### src/rtl/pss_multi_peak_detector.sv
// rtl/pss_multi_peak_detector.sv - multi-channel windowed PSS peak detector with adaptive threshold
//
// Combines N_CH correlator magnitudes per sample (max, lowest channel wins
// ties) and reports the strongest local maximum that dominates a
// +/-WINDOW_LEN neighbourhood, exceeds a moving-average-scaled threshold
// and meets an absolute floor. A holdoff suppresses re-triggering.
//
// Ports:
//   clk_i             clock, rising edge
//   reset_ni          synchronous active-low reset
//   s_axis_in_tdata   N_CH unsigned magnitudes, channel c at [c*IN_DW +: IN_DW]
//   s_axis_in_tvalid  sample strobe, no backpressure
//   min_thresh_i      absolute detection floor
//   peak_detected_o   one-cycle detection pulse
//   peak_nid2_o       winning channel index
//   peak_value_o      magnitude at the peak
//   peak_timestamp_o  accepted-sample index of the peak
module pss_multi_peak_detector #(
  parameter int IN_DW        = 32,
  parameter int N_CH         = 3,
  parameter int WINDOW_LEN   = 8,
  parameter int AVG_LEN_LOG2 = 6,
  parameter int THRESH_SHIFT = 3,
  parameter int HOLDOFF      = 64,
  parameter int CNT_DW       = 32,
  localparam int NID_W       = (N_CH > 1) ? $clog2(N_CH) : 1
) (
  input  logic                   clk_i,
  input  logic                   reset_ni,
  input  logic [N_CH*IN_DW-1:0]  s_axis_in_tdata,
  input  logic                   s_axis_in_tvalid,
  input  logic [IN_DW-1:0]       min_thresh_i,
  output logic                   peak_detected_o,
  output logic [NID_W-1:0]       peak_nid2_o,
  output logic [IN_DW-1:0]       peak_value_o,
  output logic [CNT_DW-1:0]      peak_timestamp_o
);

  localparam int L      = 2 * WINDOW_LEN + 1;
  localparam int AVG_N  = 1 << AVG_LEN_LOG2;
  localparam int N_FILL = (L > AVG_N) ? L : AVG_N;
  localparam int FILL_W = $clog2(N_FILL + 1);
  localparam int HO_W   = $clog2(HOLDOFF + 1);
  localparam int SUM_W  = IN_DW + AVG_LEN_LOG2;
  localparam int TH_W   = IN_DW + THRESH_SHIFT;

  localparam logic [1:0] ST_FILL   = 2'd0;
  localparam logic [1:0] ST_SEARCH = 2'd1;
  localparam logic [1:0] ST_HOLD   = 2'd2;

  // Channel combining: strict '>' keeps the lowest index on ties.
  logic [IN_DW-1:0] comb_val;
  logic [NID_W-1:0] comb_ch;

  always_comb begin
    comb_val = s_axis_in_tdata[0 +: IN_DW];
    comb_ch  = '0;
    for (int c = 1; c < N_CH; c++) begin
      if (s_axis_in_tdata[c*IN_DW +: IN_DW] > comb_val) begin
        comb_val = s_axis_in_tdata[c*IN_DW +: IN_DW];
        comb_ch  = NID_W'(c);
      end
    end
  end

  // History: index 0 is newest, WINDOW_LEN is the candidate, L-1 oldest.
  logic [IN_DW-1:0]  hist_val_q [L];
  logic [NID_W-1:0]  hist_ch_q  [L];
  logic [CNT_DW-1:0] hist_ts_q  [L];
  logic [IN_DW-1:0]  dly_q      [AVG_N];
  logic [SUM_W-1:0]  sum_q;
  logic [CNT_DW-1:0] sample_cnt_q;
  logic [FILL_W-1:0] fill_cnt_q;
  logic              shifted_q;

  always_ff @(posedge clk_i) begin
    if (!reset_ni) begin
      for (int i = 0; i < L; i++) begin
        hist_val_q[i] <= '0;
        hist_ch_q[i]  <= '0;
        hist_ts_q[i]  <= '0;
      end
      for (int i = 0; i < AVG_N; i++) begin
        dly_q[i] <= '0;
      end
      sum_q        <= '0;
      sample_cnt_q <= '0;
      fill_cnt_q   <= '0;
      shifted_q    <= 1'b0;
    end else begin
      shifted_q <= s_axis_in_tvalid;
      if (s_axis_in_tvalid) begin
        hist_val_q[0] <= comb_val;
        hist_ch_q[0]  <= comb_ch;
        hist_ts_q[0]  <= sample_cnt_q;
        for (int i = 1; i < L; i++) begin
          hist_val_q[i] <= hist_val_q[i-1];
          hist_ch_q[i]  <= hist_ch_q[i-1];
          hist_ts_q[i]  <= hist_ts_q[i-1];
        end
        dly_q[0] <= comb_val;
        for (int i = 1; i < AVG_N; i++) begin
          dly_q[i] <= dly_q[i-1];
        end
        // Running sum over the last AVG_N values: add newest, drop the one leaving the line.
        sum_q        <= sum_q + SUM_W'(comb_val) - SUM_W'(dly_q[AVG_N-1]);
        sample_cnt_q <= sample_cnt_q + CNT_DW'(1);
        if (fill_cnt_q != FILL_W'(N_FILL)) begin
          fill_cnt_q <= fill_cnt_q + FILL_W'(1);
        end
      end
    end
  end

  // Peak condition on the current history; only acted on when shifted_q says
  // this history state is the result of a fresh accepted sample.
  logic [IN_DW-1:0] center;
  logic [TH_W-1:0]  thresh_base;
  logic [TH_W-1:0]  thresh;
  logic             is_peak;

  always_comb begin
    center      = hist_val_q[WINDOW_LEN];
    thresh_base = TH_W'(sum_q >> AVG_LEN_LOG2);
    thresh      = thresh_base << THRESH_SHIFT;
    is_peak     = 1'b1;
    for (int i = 0; i < WINDOW_LEN; i++) begin
      if (hist_val_q[i] > center) is_peak = 1'b0;
    end
    // Older side is strict so a plateau reports its oldest sample.
    for (int i = WINDOW_LEN + 1; i < L; i++) begin
      if (hist_val_q[i] >= center) is_peak = 1'b0;
    end
    if (TH_W'(center) <= thresh) is_peak = 1'b0;
    if (center < min_thresh_i) is_peak = 1'b0;
  end

  logic [1:0]      state_q, state_d;
  logic [HO_W-1:0] ho_cnt_q, ho_cnt_d;
  logic            detect;

  always_comb begin
    state_d  = state_q;
    ho_cnt_d = ho_cnt_q;
    detect   = 1'b0;
    if (shifted_q) begin
      case (state_q)
        ST_FILL: begin
          if (fill_cnt_q == FILL_W'(N_FILL)) state_d = ST_SEARCH;
        end
        ST_SEARCH: begin
          if (is_peak) begin
            detect   = 1'b1;
            state_d  = ST_HOLD;
            ho_cnt_d = HO_W'(HOLDOFF);
          end
        end
        ST_HOLD: begin
          // The sample that empties the counter is consumed, not evaluated.
          ho_cnt_d = ho_cnt_q - HO_W'(1);
          if (ho_cnt_q == HO_W'(1)) state_d = ST_SEARCH;
        end
        default: state_d = ST_FILL;
      endcase
    end
  end

  always_ff @(posedge clk_i) begin
    if (!reset_ni) begin
      state_q          <= ST_FILL;
      ho_cnt_q         <= '0;
      peak_detected_o  <= 1'b0;
      peak_nid2_o      <= '0;
      peak_value_o     <= '0;
      peak_timestamp_o <= '0;
    end else begin
      state_q         <= state_d;
      ho_cnt_q        <= ho_cnt_d;
      peak_detected_o <= detect;
      if (detect) begin
        peak_nid2_o      <= hist_ch_q[WINDOW_LEN];
        peak_value_o     <= hist_val_q[WINDOW_LEN];
        peak_timestamp_o <= hist_ts_q[WINDOW_LEN];
      end
    end
  end

endmodule
### config.mk
export PLATFORM = ihp-sg13g2
export DESIGN_NAME = pss_multi_peak_detector
export DESIGN_NICKNAME = d
export VERILOG_FILES = /design/src/rtl/pss_multi_peak_detector.sv
export SDC_FILE = /design/constraint.sdc
export NUM_CORES = 2
export LEC_CHECK = 0
export BUFFER_PORTS_ARGS = -buffer_cell sg13g2_buf_2
export CAP_MARGIN = 20
export CORE_UTILIZATION = 50
export DETAILED_ROUTE_END_ITERATION = 12
export GPL_ROUTABILITY_DRIVEN = 0
export HOLD_SLACK_MARGIN = 0.06
export PLACE_DENSITY = 0.68
export SLEW_MARGIN = 25
export SYNTH_ARGS = -nofsm -noshare
export SYNTH_HDL_FRONTEND = slang
export SYNTH_SLANG_ARGS = --single-unit
### constraint.sdc
create_clock -name clk_i -period 16.6 [get_ports clk_i]
set_input_delay 1.66 -clock clk_i [delete_from_list [all_inputs] [get_ports clk_i]]
set_output_delay 1.66 -clock clk_i [all_outputs]
set_load 0.005 [all_outputs]
### ihp-sg13g2_excerpts/config.mk
# Excerpt of ihp-sg13g2/config.mk
# A value set with ?= is a default, which the design's own settings replace.
export DONT_USE_CELLS += \
sg13g2_lgcp_1 \
sg13g2_sighold \
sg13g2_slgcp_1 \
sg13g2_dfrbp_2
export MIN_ROUTING_LAYER    ?= Metal2
export MAX_ROUTING_LAYER    ?= Metal5
### ihp-sg13g2_excerpts/tech.lef
# Excerpt of ihp-sg13g2/lef/sg13g2_tech.lef
LAYER Metal1
  TYPE ROUTING ;
  DIRECTION HORIZONTAL ;
  PITCH 0.42 ;
  WIDTH 0.16 ;
END Metal1
LAYER Metal2
  TYPE ROUTING ;
  DIRECTION VERTICAL ;
  PITCH 0.48 ;
  WIDTH 0.20 ;
END Metal2
LAYER Metal3
  TYPE ROUTING ;
  DIRECTION HORIZONTAL ;
  PITCH 0.42 ;
  WIDTH 0.20 ;
END Metal3
LAYER Metal4
  TYPE ROUTING ;
  DIRECTION VERTICAL ;
  PITCH 0.48 ;
  WIDTH 0.20 ;
END Metal4
LAYER Metal5
  TYPE ROUTING ;
  DIRECTION HORIZONTAL ;
  PITCH 0.42 ;
  WIDTH 0.20 ;
END Metal5
# Excerpt of ihp-sg13g2/lef/sg13g2_stdcell.lef
SITE CoreSite
  CLASS CORE ;
  SIZE 0.48 BY 3.78 ;
END CoreSite
### ihp-sg13g2_excerpts/setRC.tcl
# Excerpt of ihp-sg13g2/setRC.tcl
# Resistance in kohm and capacitance in pF, per um of wire. Final timing uses extracted values instead.
set_layer_rc -layer Metal2 -resistance 2.53519E-03 -capacitance 1.69121E-04
set_layer_rc -layer Metal3 -resistance 1.54329E-03 -capacitance 1.82832E-04
set_layer_rc -layer Metal4 -resistance 6.31424E-04 -capacitance 1.66454E-04
set_layer_rc -layer Metal5 -resistance 6.84051E-04 -capacitance 8.57431E-05
set_wire_rc -signal -resistance 2.07259E-03 -capacitance 1.73072E-04
set_wire_rc -clock -resistance 2.48603E-03 -capacitance 1.44812E-04
### ihp-sg13g2_excerpts/cells.lib
/* Parts of the Liberty data used for synthesis and timing (excerpt, values as in the source). It
   holds, for a selection of cell families, the type with the most instances after synthesis. Some
   cells of the worst setup path after synthesis are included. Delay tables are given for some arcs
   of that path, cut to the rows and columns near its slews and loads. Where several tables fit an
   arc's edges, the slowest sets its delay; tables that set no delay on this path are left out.
   Further tables are examples, with their first few index points only. Everything else is left out.
   */
/* ihp-sg13g2/lib/sg13g2_stdcell_typ_1p20V_25C.lib */
library (sg13g2_stdcell_typ_1p20V_25C) {
  delay_model : table_lookup;
  capacitive_load_unit (1,pf);
  leakage_power_unit : "1pW";
  time_unit : "1ns";
  voltage_unit : "1V";
  input_threshold_pct_fall : 50;
  input_threshold_pct_rise : 50;
  nom_temperature : 25;
  nom_voltage : 1.2;
  output_threshold_pct_fall : 50;
  output_threshold_pct_rise : 50;
  slew_lower_threshold_pct_fall : 20;
  slew_lower_threshold_pct_rise : 20;
  slew_upper_threshold_pct_fall : 80;
  slew_upper_threshold_pct_rise : 80;
  operating_conditions (sg13g2_stdcell_typ_1p20V_25C) {
    process : 1;
    temperature : 25;
    voltage : 1.2;
  }
  lu_table_template (TIMING_DELAY_7x7ds1) {
    variable_1 : input_net_transition;
    variable_2 : total_output_net_capacitance;
  }
  power_lut_template (passive_POWER_7x1ds1) {
    variable_1 : input_transition_time;
  }
  cell (sg13g2_a21oi_1) {
    area : 9.072;
    cell_leakage_power : 114.477;
    pin (Y) {
      direction : "output";
      function : "!((A1*A2)+B1)";
    }
    pin (A1) {
      direction : "input";
      capacitance : 0.00301392;
    }
    pin (A2) {
      direction : "input";
      capacitance : 0.00304949;
    }
    pin (B1) {
      direction : "input";
      capacitance : 0.00287829;
    }
  }
  cell (sg13g2_a21oi_2) {
    area : 14.5152;
    pin (Y) {
      direction : "output";
      function : "!((A1*A2)+B1)";
      timing () {
        related_pin : "B1";
        timing_sense : negative_unate;
        timing_type : combinational;
        when : "(A1 * !A2)";
        cell_rise (TIMING_DELAY_7x7ds1) {
          index_1 ("0.0186, 0.0966");
          index_2 ("0.001, 0.0468");
          values ( \
            "0.0401992, 0.177198", \
            "0.0660543, 0.212434" \
          );
        }
      }
    }
    pin (A1) {
      direction : "input";
      capacitance : 0.00581304;
    }
    pin (A2) {
      direction : "input";
      capacitance : 0.00608028;
    }
    pin (B1) {
      direction : "input";
      capacitance : 0.00564011;
    }
  }
  cell (sg13g2_and4_1) {
    area : 14.5152;
    pin (X) {
      direction : "output";
      function : "(A*B*C*D)";
      timing () {
        related_pin : "C";
        timing_sense : positive_unate;
        timing_type : combinational;
        cell_rise (TIMING_DELAY_7x7ds1) {
          index_1 ("0.0186, 0.0966");
          index_2 ("0.001, 0.0234, 0.039");
          values ( \
            "0.135677, 0.218892, 0.264012", \
            "0.163985, 0.247489, 0.292928" \
          );
        }
      }
    }
    pin (A) {
      direction : "input";
      capacitance : 0.00236977;
    }
    pin (B) {
      direction : "input";
      capacitance : 0.00249579;
    }
    pin (C) {
      direction : "input";
      capacitance : 0.00249119;
    }
    pin (D) {
      direction : "input";
      capacitance : 0.00249915;
    }
  }
  cell (sg13g2_buf_1) {
    area : 7.2576;
    cell_leakage_power : 110.317;
    pin (X) {
      direction : "output";
      function : "A";
    }
    pin (A) {
      direction : "input";
      capacitance : 0.00226339;
    }
  }
  cell (sg13g2_buf_4) {
    area : 14.5152;
    pin (X) {
      direction : "output";
      function : "A";
      timing () {
        related_pin : "A";
        timing_sense : positive_unate;
        timing_type : combinational;
        cell_rise (TIMING_DELAY_7x7ds1) {
          index_1 ("0.0186, 0.0966, 0.174");
          index_2 ("0.001, 0.0936");
          values ( \
            "0.0708627, 0.146472", \
            "0.112562, 0.189354", \
            "0.142069, 0.221334" \
          );
        }
      }
    }
    pin (A) {
      direction : "input";
      capacitance : 0.00370215;
    }
  }
  cell (sg13g2_dfrbpq_1) {
    area : 48.9888;
    cell_leakage_power : 510.516;
    pin (Q) {
      direction : "output";
      function : "IQ";
    }
    pin (CLK) {
      direction : "input";
      capacitance : 0.00276968;
      internal_power () {
        rise_power (passive_POWER_7x1ds1) {
          index_1 ("0.0186, 0.0966, 0.174");
          values ( \
            "0.0110468, 0.0106605, 0.0106869" \
          );
        }
      }
    }
    pin (D) {
      direction : "input";
      capacitance : 0.00141962;
    }
    pin (RESET_B) {
      direction : "input";
      capacitance : 0.00508666;
    }
    ff (IQ,IQN) {
      clear : "RESET_B'";
      clocked_on : "CLK";
      next_state : "D";
    }
  }
  cell (sg13g2_mux2_1) {
    area : 18.144;
    pin (X) {
      direction : "output";
      function : "(!S*A0)+(S*A1)";
      timing () {
        related_pin : "S";
        timing_sense : negative_unate;
        timing_type : combinational;
        when : "(A0 * !A1)";
        cell_fall (TIMING_DELAY_7x7ds1) {
          index_1 ("0.0966, 0.174");
          index_2 ("0.001, 0.0234, 0.039");
          values ( \
            "0.171992, 0.237997, 0.274246", \
            "0.193266, 0.259153, 0.295551" \
          );
        }
      }
    }
    pin (A0) {
      direction : "input";
      capacitance : 0.00278055;
    }
    pin (A1) {
      direction : "input";
      capacitance : 0.00288461;
    }
    pin (S) {
      direction : "input";
      capacitance : 0.00505031;
    }
  }
  cell (sg13g2_nand2_1) {
    area : 7.2576;
    cell_leakage_power : 81.2456;
    pin (Y) {
      direction : "output";
      function : "!(A*B)";
    }
    pin (A) {
      direction : "input";
      capacitance : 0.00288593;
    }
    pin (B) {
      direction : "input";
      capacitance : 0.00297812;
    }
  }
  cell (sg13g2_nor4_2) {
    area : 21.7728;
    pin (Y) {
      direction : "output";
      function : "!(A+B+C+D)";
      timing () {
        related_pin : "A";
        timing_sense : negative_unate;
        timing_type : combinational;
        cell_rise (TIMING_DELAY_7x7ds1) {
          index_1 ("0.0966, 0.174");
          index_2 ("0.001, 0.0468");
          values ( \
            "0.13666, 0.41212", \
            "0.153314, 0.431654" \
          );
        }
      }
    }
    pin (A) {
      direction : "input";
      capacitance : 0.00575888;
    }
    pin (B) {
      direction : "input";
      capacitance : 0.00571716;
    }
    pin (C) {
      direction : "input";
      capacitance : 0.00567206;
    }
    pin (D) {
      direction : "input";
      capacitance : 0.00553397;
    }
  }
  cell (sg13g2_o21ai_1) {
    area : 9.072;
    pin (Y) {
      direction : "output";
      function : "!((A1+A2)*B1)";
      timing () {
        related_pin : "B1";
        timing_sense : negative_unate;
        timing_type : combinational;
        when : "(!A1 * A2)";
        cell_fall (TIMING_DELAY_7x7ds1) {
          index_1 ("0.0186, 0.0966, 0.174");
          index_2 ("0.001, 0.0234, 0.039");
          values ( \
            "0.0305325, 0.125421, 0.189685", \
            "0.0513187, 0.164905, 0.230136", \
            "0.0623565, 0.198658, 0.268314" \
          );
        }
      }
    }
    pin (A1) {
      direction : "input";
      capacitance : 0.00337155;
    }
    pin (A2) {
      direction : "input";
      capacitance : 0.0033406;
    }
    pin (B1) {
      direction : "input";
      capacitance : 0.00320963;
    }
  }
  cell (sg13g2_or2_1) {
    area : 9.072;
    pin (X) {
      direction : "output";
      function : "(A+B)";
      timing () {
        related_pin : "A";
        timing_sense : positive_unate;
        timing_type : combinational;
        cell_fall (TIMING_DELAY_7x7ds1) {
          index_1 ("0.0186, 0.0966");
          index_2 ("0.001, 0.0234");
          values ( \
            "0.0927283, 0.157376", \
            "0.122088, 0.187558" \
          );
        }
      }
    }
    pin (A) {
      direction : "input";
      capacitance : 0.00246875;
    }
    pin (B) {
      direction : "input";
      capacitance : 0.00229712;
    }
  }
}
# Cells and area after synthesis, for the excerpt's cell types

Cells by type:

| library cell     | count  | area (µm²) |
|---|---|---|
| nand2_1          | 5,127  | 37,209.7 |
| a21oi_1          | 2,704  | 24,530.7 |
| dfrbpq_1         | 2,508  | 122,863.9 |
| buf_1            | 1,671  | 12,127.4 |
| o21ai_1          | 455    | 4,127.8 |
| mux2_1           | 43     | 780.2 |
| or2_1            | 32     | 290.3 |
| buf_4            | 27     | 391.9 |
| and4_1           | 22     | 319.3 |
| nor4_2           | 5      | 108.9 |
| a21oi_2          | 4      | 58.1 |
| other types (27) | 2,441  | 24,986.8 |
| total            | 15,039 | 227,795.0 |

# Slew, load and delay along the worst setup path after synthesis

No wires, ideal clock.

Path kind: input to register
Arrival at the input port: 1.6600 ns

Arcs:

| library cell      | timing arc | edge in and out | slew at the input (ns) | output load (pF) | arc delay (ns) |
|---|---|---|---|---|---|
| buf_8             | A -> X     | fall -> fall    | 0.0000                 | 0.0173           | 0.0599 |
| or2_1             | A -> X     | fall -> fall    | 0.0215                 | 0.0029           | 0.0994 |
| a221oi_1          | B1 -> Y    | fall -> rise    | 0.0278                 | 0.0058           | 0.1421 |
| nand4_1           | A -> Y     | rise -> fall    | 0.1423                 | 0.0112           | 0.1826 |
| nor4_2            | A -> Y     | fall -> rise    | 0.1699                 | 0.0039           | 0.1698 |
| buf_4             | A -> X     | rise -> rise    | 0.1022                 | 0.0273           | 0.1366 |
| nand2_2           | A -> Y     | rise -> fall    | 0.0470                 | 0.0171           | 0.0734 |
| a21oi_2           | B1 -> Y    | fall -> rise    | 0.0662                 | 0.0117           | 0.0893 |
| nor2_1            | B -> Y     | rise -> fall    | 0.0806                 | 0.0084           | 0.0625 |
| buf_8             | A -> X     | fall -> fall    | 0.0445                 | 0.0421           | 0.0899 |
| mux4_1            | S0 -> X    | fall -> rise    | 0.0320                 | 0.0057           | 0.1990 |
| and4_1            | C -> X     | rise -> rise    | 0.0455                 | 0.0029           | 0.1525 |
| [... 21 more ...] | --         | --              | --                     | --               | -- |
| buf_4             | A -> X     | fall -> fall    | 0.0625                 | 0.0116           | 0.0908 |
| a221oi_1          | A2 -> Y    | fall -> rise    | 0.0256                 | 0.0039           | 0.1468 |
| buf_4             | A -> X     | rise -> rise    | 0.1183                 | 0.0176           | 0.1348 |
| o21ai_1           | A1 -> Y    | rise -> fall    | 0.0390                 | 0.0061           | 0.0754 |
| a221oi_1          | A2 -> Y    | fall -> rise    | 0.0593                 | 0.0039           | 0.1600 |
| buf_4             | A -> X     | rise -> rise    | 0.1182                 | 0.0213           | 0.1377 |
| a21o_2            | A2 -> X    | rise -> rise    | 0.0423                 | 0.0087           | 0.1135 |
| buf_8             | A -> X     | rise -> rise    | 0.0368                 | 0.0090           | 0.0678 |
| o21ai_1           | B1 -> Y    | rise -> fall    | 0.0191                 | 0.0081           | 0.0606 |
| a221oi_1          | A1 -> Y    | fall -> rise    | 0.0691                 | 0.0051           | 0.1621 |
| mux2_1            | S -> X     | rise -> fall    | 0.1338                 | 0.0022           | 0.1857 |
| nand3b_1          | A_N -> Y   | fall -> fall    | 0.0337                 | 0.0014           | 0.0849 |

Arrival time: 6.6788 ns
Required time: 16.4731 ns
Slack: 9.7943 ns

==> run metrics <==
Routed Metal3 length 187 mm; DR iter-0 viols 5175; initial antenna violation count 1; DRT Pass-1 Iters 5; largest net degree at the start of global routing 17; FF+latch count, synth 2508; DR WL/cell 23.9 um; Tapcells 0; GRT Overall Usage 10.6%; TritonCTS clock tree done; final hold viol count 0; Register Area 123000 um^2; Routed Metal2 length 224 mm; Rows 178; io pins 198; most frequent CP cell buf_1; failing checks max-fanout violations; Worst Path Buf+Inv 8; Metal4 routed WL 16.0 mm; Data required, critical path 16.94 ns; PnR Total Power 14.7 mW; port bufs 197; RSZ-0062 raised after global routing false; setup bufs post-CTS 0; cell area after synthesis 228000 um^2; maximum clock insertion buffer count 4; final WL 427 mm; Synth area leader dfrbpq_1; Cell variety after synth 38; first-pass GRT wire length 670 mm; Core ar. 454000 um^2; Congestion Overflow GR 0; Cells after DPL 17411; Avg Inst Size Synth 15.1 um^2; status complete, but fails checks; worst-path cell with the longest stage delay nor2_1; CTS Hold Bufs 0; area fraction of the dominant cell type after synthesis 53.9%; Post-CTS Resized 0; clk sink count 2508; Final min period 9.32 ns; Post-Route Utilization 57.9%; Slew @ Worst Pin 1.10 ns; worst-path maximum fanout 8; crit path capture type flop; Worst Hold Slack 0.284 ns; most common flop cell mapped by yosys dfrbpq_1; Root Buffer buf_16; warnings from Yosys 1; via count 100039; Initial Util 50.2%; via-per-instance ratio 5.62; die area 504000 um^2; Cell Pwr Density 56.1 nW/um^2; number of CTS-inserted buffers 395; # nets final 17939; Setup CP Type primary input to flop; Post-DP HPWL 332 mm; share of cells above drive strength 1 3.47%; Max Clk Rate 107 MHz; HP Class flop to flop; multi-input logic area 89900 um^2; slowest stage delay, CP 0.65 ns; setup TNS 0 ns; startpoint types primary input; Mapped Cells 15039; clk_skew 0.0133 ns; post-route ant nets 0; pins over their slew limit 0; Die W 710 um; area grow syn2layout 15.4%; fill cell count 24513; maximum VDD drop 4.02 mV; DRC Markers 0; MaxCap Viol Count 0; max_slew headroom 56.3%; CP delay by family, top simple AND/OR/NAND/NOR gates; CTS HTree Levels 6; fin cells 17814; Clk Latency, worst-skew pair 0.47 ns; max-fanout violation count 2; die span in y 710 um; Synth area leaders dfrbpq_1 (54%), nand2_1 (16%), a21oi_1 (11%); Final Setup Violations 0; worst reg2reg setup slack 9.99 ns; CTS clock-pin slew for the worst setup and hold paths 0.02 ns; period utilization 56.1%; Leak 13000 nW; sequential share of the synthesized area 53.9%; number of global-route vias before repair 101432; critical path data arrival time 9.66 ns
routing by layer:
layer / part of all wire (%) / GRT usage, % / up-vias
Metal5: 0.021 / 0 / -
Metal4: 3.7 / 0.431 / 20
Metal3: 44 / 17.0 / 1865
Metal2: 52 / 25.8 / 44408
Metal1: - / - / 53746
path summary, 6_finish.rpt:
check,startpoint,endpoint,depth (start not counted)
worst max-delay path,s_axis_in_tdata[12],sum_q[34]$_SDFFE_PN0P_,38
worst min register to register,dly_q[14][123]$_SDFFCE_PN0P_,dly_q[15][27]$_SDFFCE_PN0P_,2
worst max register to register,hist_val_q[8][1]$_SDFFCE_PN0P_,peak_timestamp_o[20]$_SDFFE_PN0P_,36
worst min-delay path,dly_q[14][123]$_SDFFCE_PN0P_,dly_q[15][27]$_SDFFCE_PN0P_,2
kinds of logic (layout without fill, tap and decap cells):
kind of cell / after synthesis / count (layout) / share of synthesized area (%)
other: 1 / 2509 / 0.00319
muxes: 44 / 44 / 0.359
and+or+nand+nor: 6520 / 6520 / 21.9
buffers and inverters: 2042 / 2309 / 6.59
DFF: 2508 / 2508 / 53.9
AOI/OAI and AO/OA: 3492 / 3492 / 14.4
xor gates and xnor gates: 432 / 432 / 2.75
final cells by class:
class | instances | area share (%)
tie | 2508 | 6.92
inverter | 275 | 0.569
antenna | 1 | 0.00207
multi-input combinational | 10488 | 34.2
sequential | 2508 | 46.7
clock inverter | 1 | 0.00414
timing repair buffer | 1632 | 4.64
clock buffer | 401 | 6.92
stage by stage:
stage	area, um^2	setup slack, ns
6_report	263000	7.28
2_1_floorplan	246000	9.79
5_1_grt	263000	6.72
3_3_place_gp	245000	7.00
4_1_cts	263000	7.48
3_5_place_dp	245000	6.86
power breakdown:
| part | total [mW] | switching, mW | internal [mW] |
|---|---|---|---|
| combinational | 1.08 | 0.705 | 0.370 |
| sequential | 8.33 | 0.0669 | 8.26 |
| clock | 5.34 | 1.82 | 3.51 |
cells in the mapped netlist, drive strengths merged (91+ instances only):
| cell type | number |
|---|---|
| dfrbpq | 2508 |
| nand2b | 167 |
| xnor2 | 271 |
| a22oi | 125 |
| a221oi | 110 |
| nand2 | 5131 |
| inv | 275 |
| a21o | 94 |
| nand3 | 107 |
| nor2b | 158 |
| xor2 | 161 |
| a21oi | 2708 |
| buf | 1767 |
| nor3 | 134 |
| o21ai | 455 |
| nand4 | 91 |
| nor2 | 447 |
cells in the final DEF, fill, tap and decap left out, types with 92 or more instances in the layout:
master | synthesis | routed
nor3_1 | 131 | 131
a22oi_1 | 125 | 125
dfrbpq_1 | 2508 | 2508
a21o_1 | 92 | 92
a221oi_1 | 110 | 110
o21ai_1 | 455 | 455
xnor2_1 | 271 | 271
buf_2 | 46 | 197
nand3_1 | 107 | 107
nor2b_1 | 158 | 158
a21oi_1 | 2704 | 2704
buf_16 | 2 | 401
nand2b_1 | 167 | 167
xor2_1 | 161 | 161
nor2_1 | 445 | 445
tiehi | 1 | 2508
buf_1 | 1671 | 1435
nand2_1 | 5127 | 5127
inv_1 | 275 | 275
state kept, by name, indices dropped and copies added, names as in the netlist:
signal / cells
dly_q: 1519
hist_val_q: 529
hist_ts_q: 288
sum_q: 38
peak_timestamp_o: 32
peak_value_o: 32
sample_cnt_q: 32
hist_ch_q: 18
fill_cnt_q: 7
ho_cnt_q: 7
peak_nid2_o: 2
state_q: 2
peak_detected_o: 1
shifted_q: 1
tightest hold or removal path: cells and delay by family, from the launching register on:
kind            cells  cell delay (ns)
flops               1             0.17
simple gates        1             0.04
compound gates      1             0.05
Note: power is estimated with default switching activity, not from simulation.
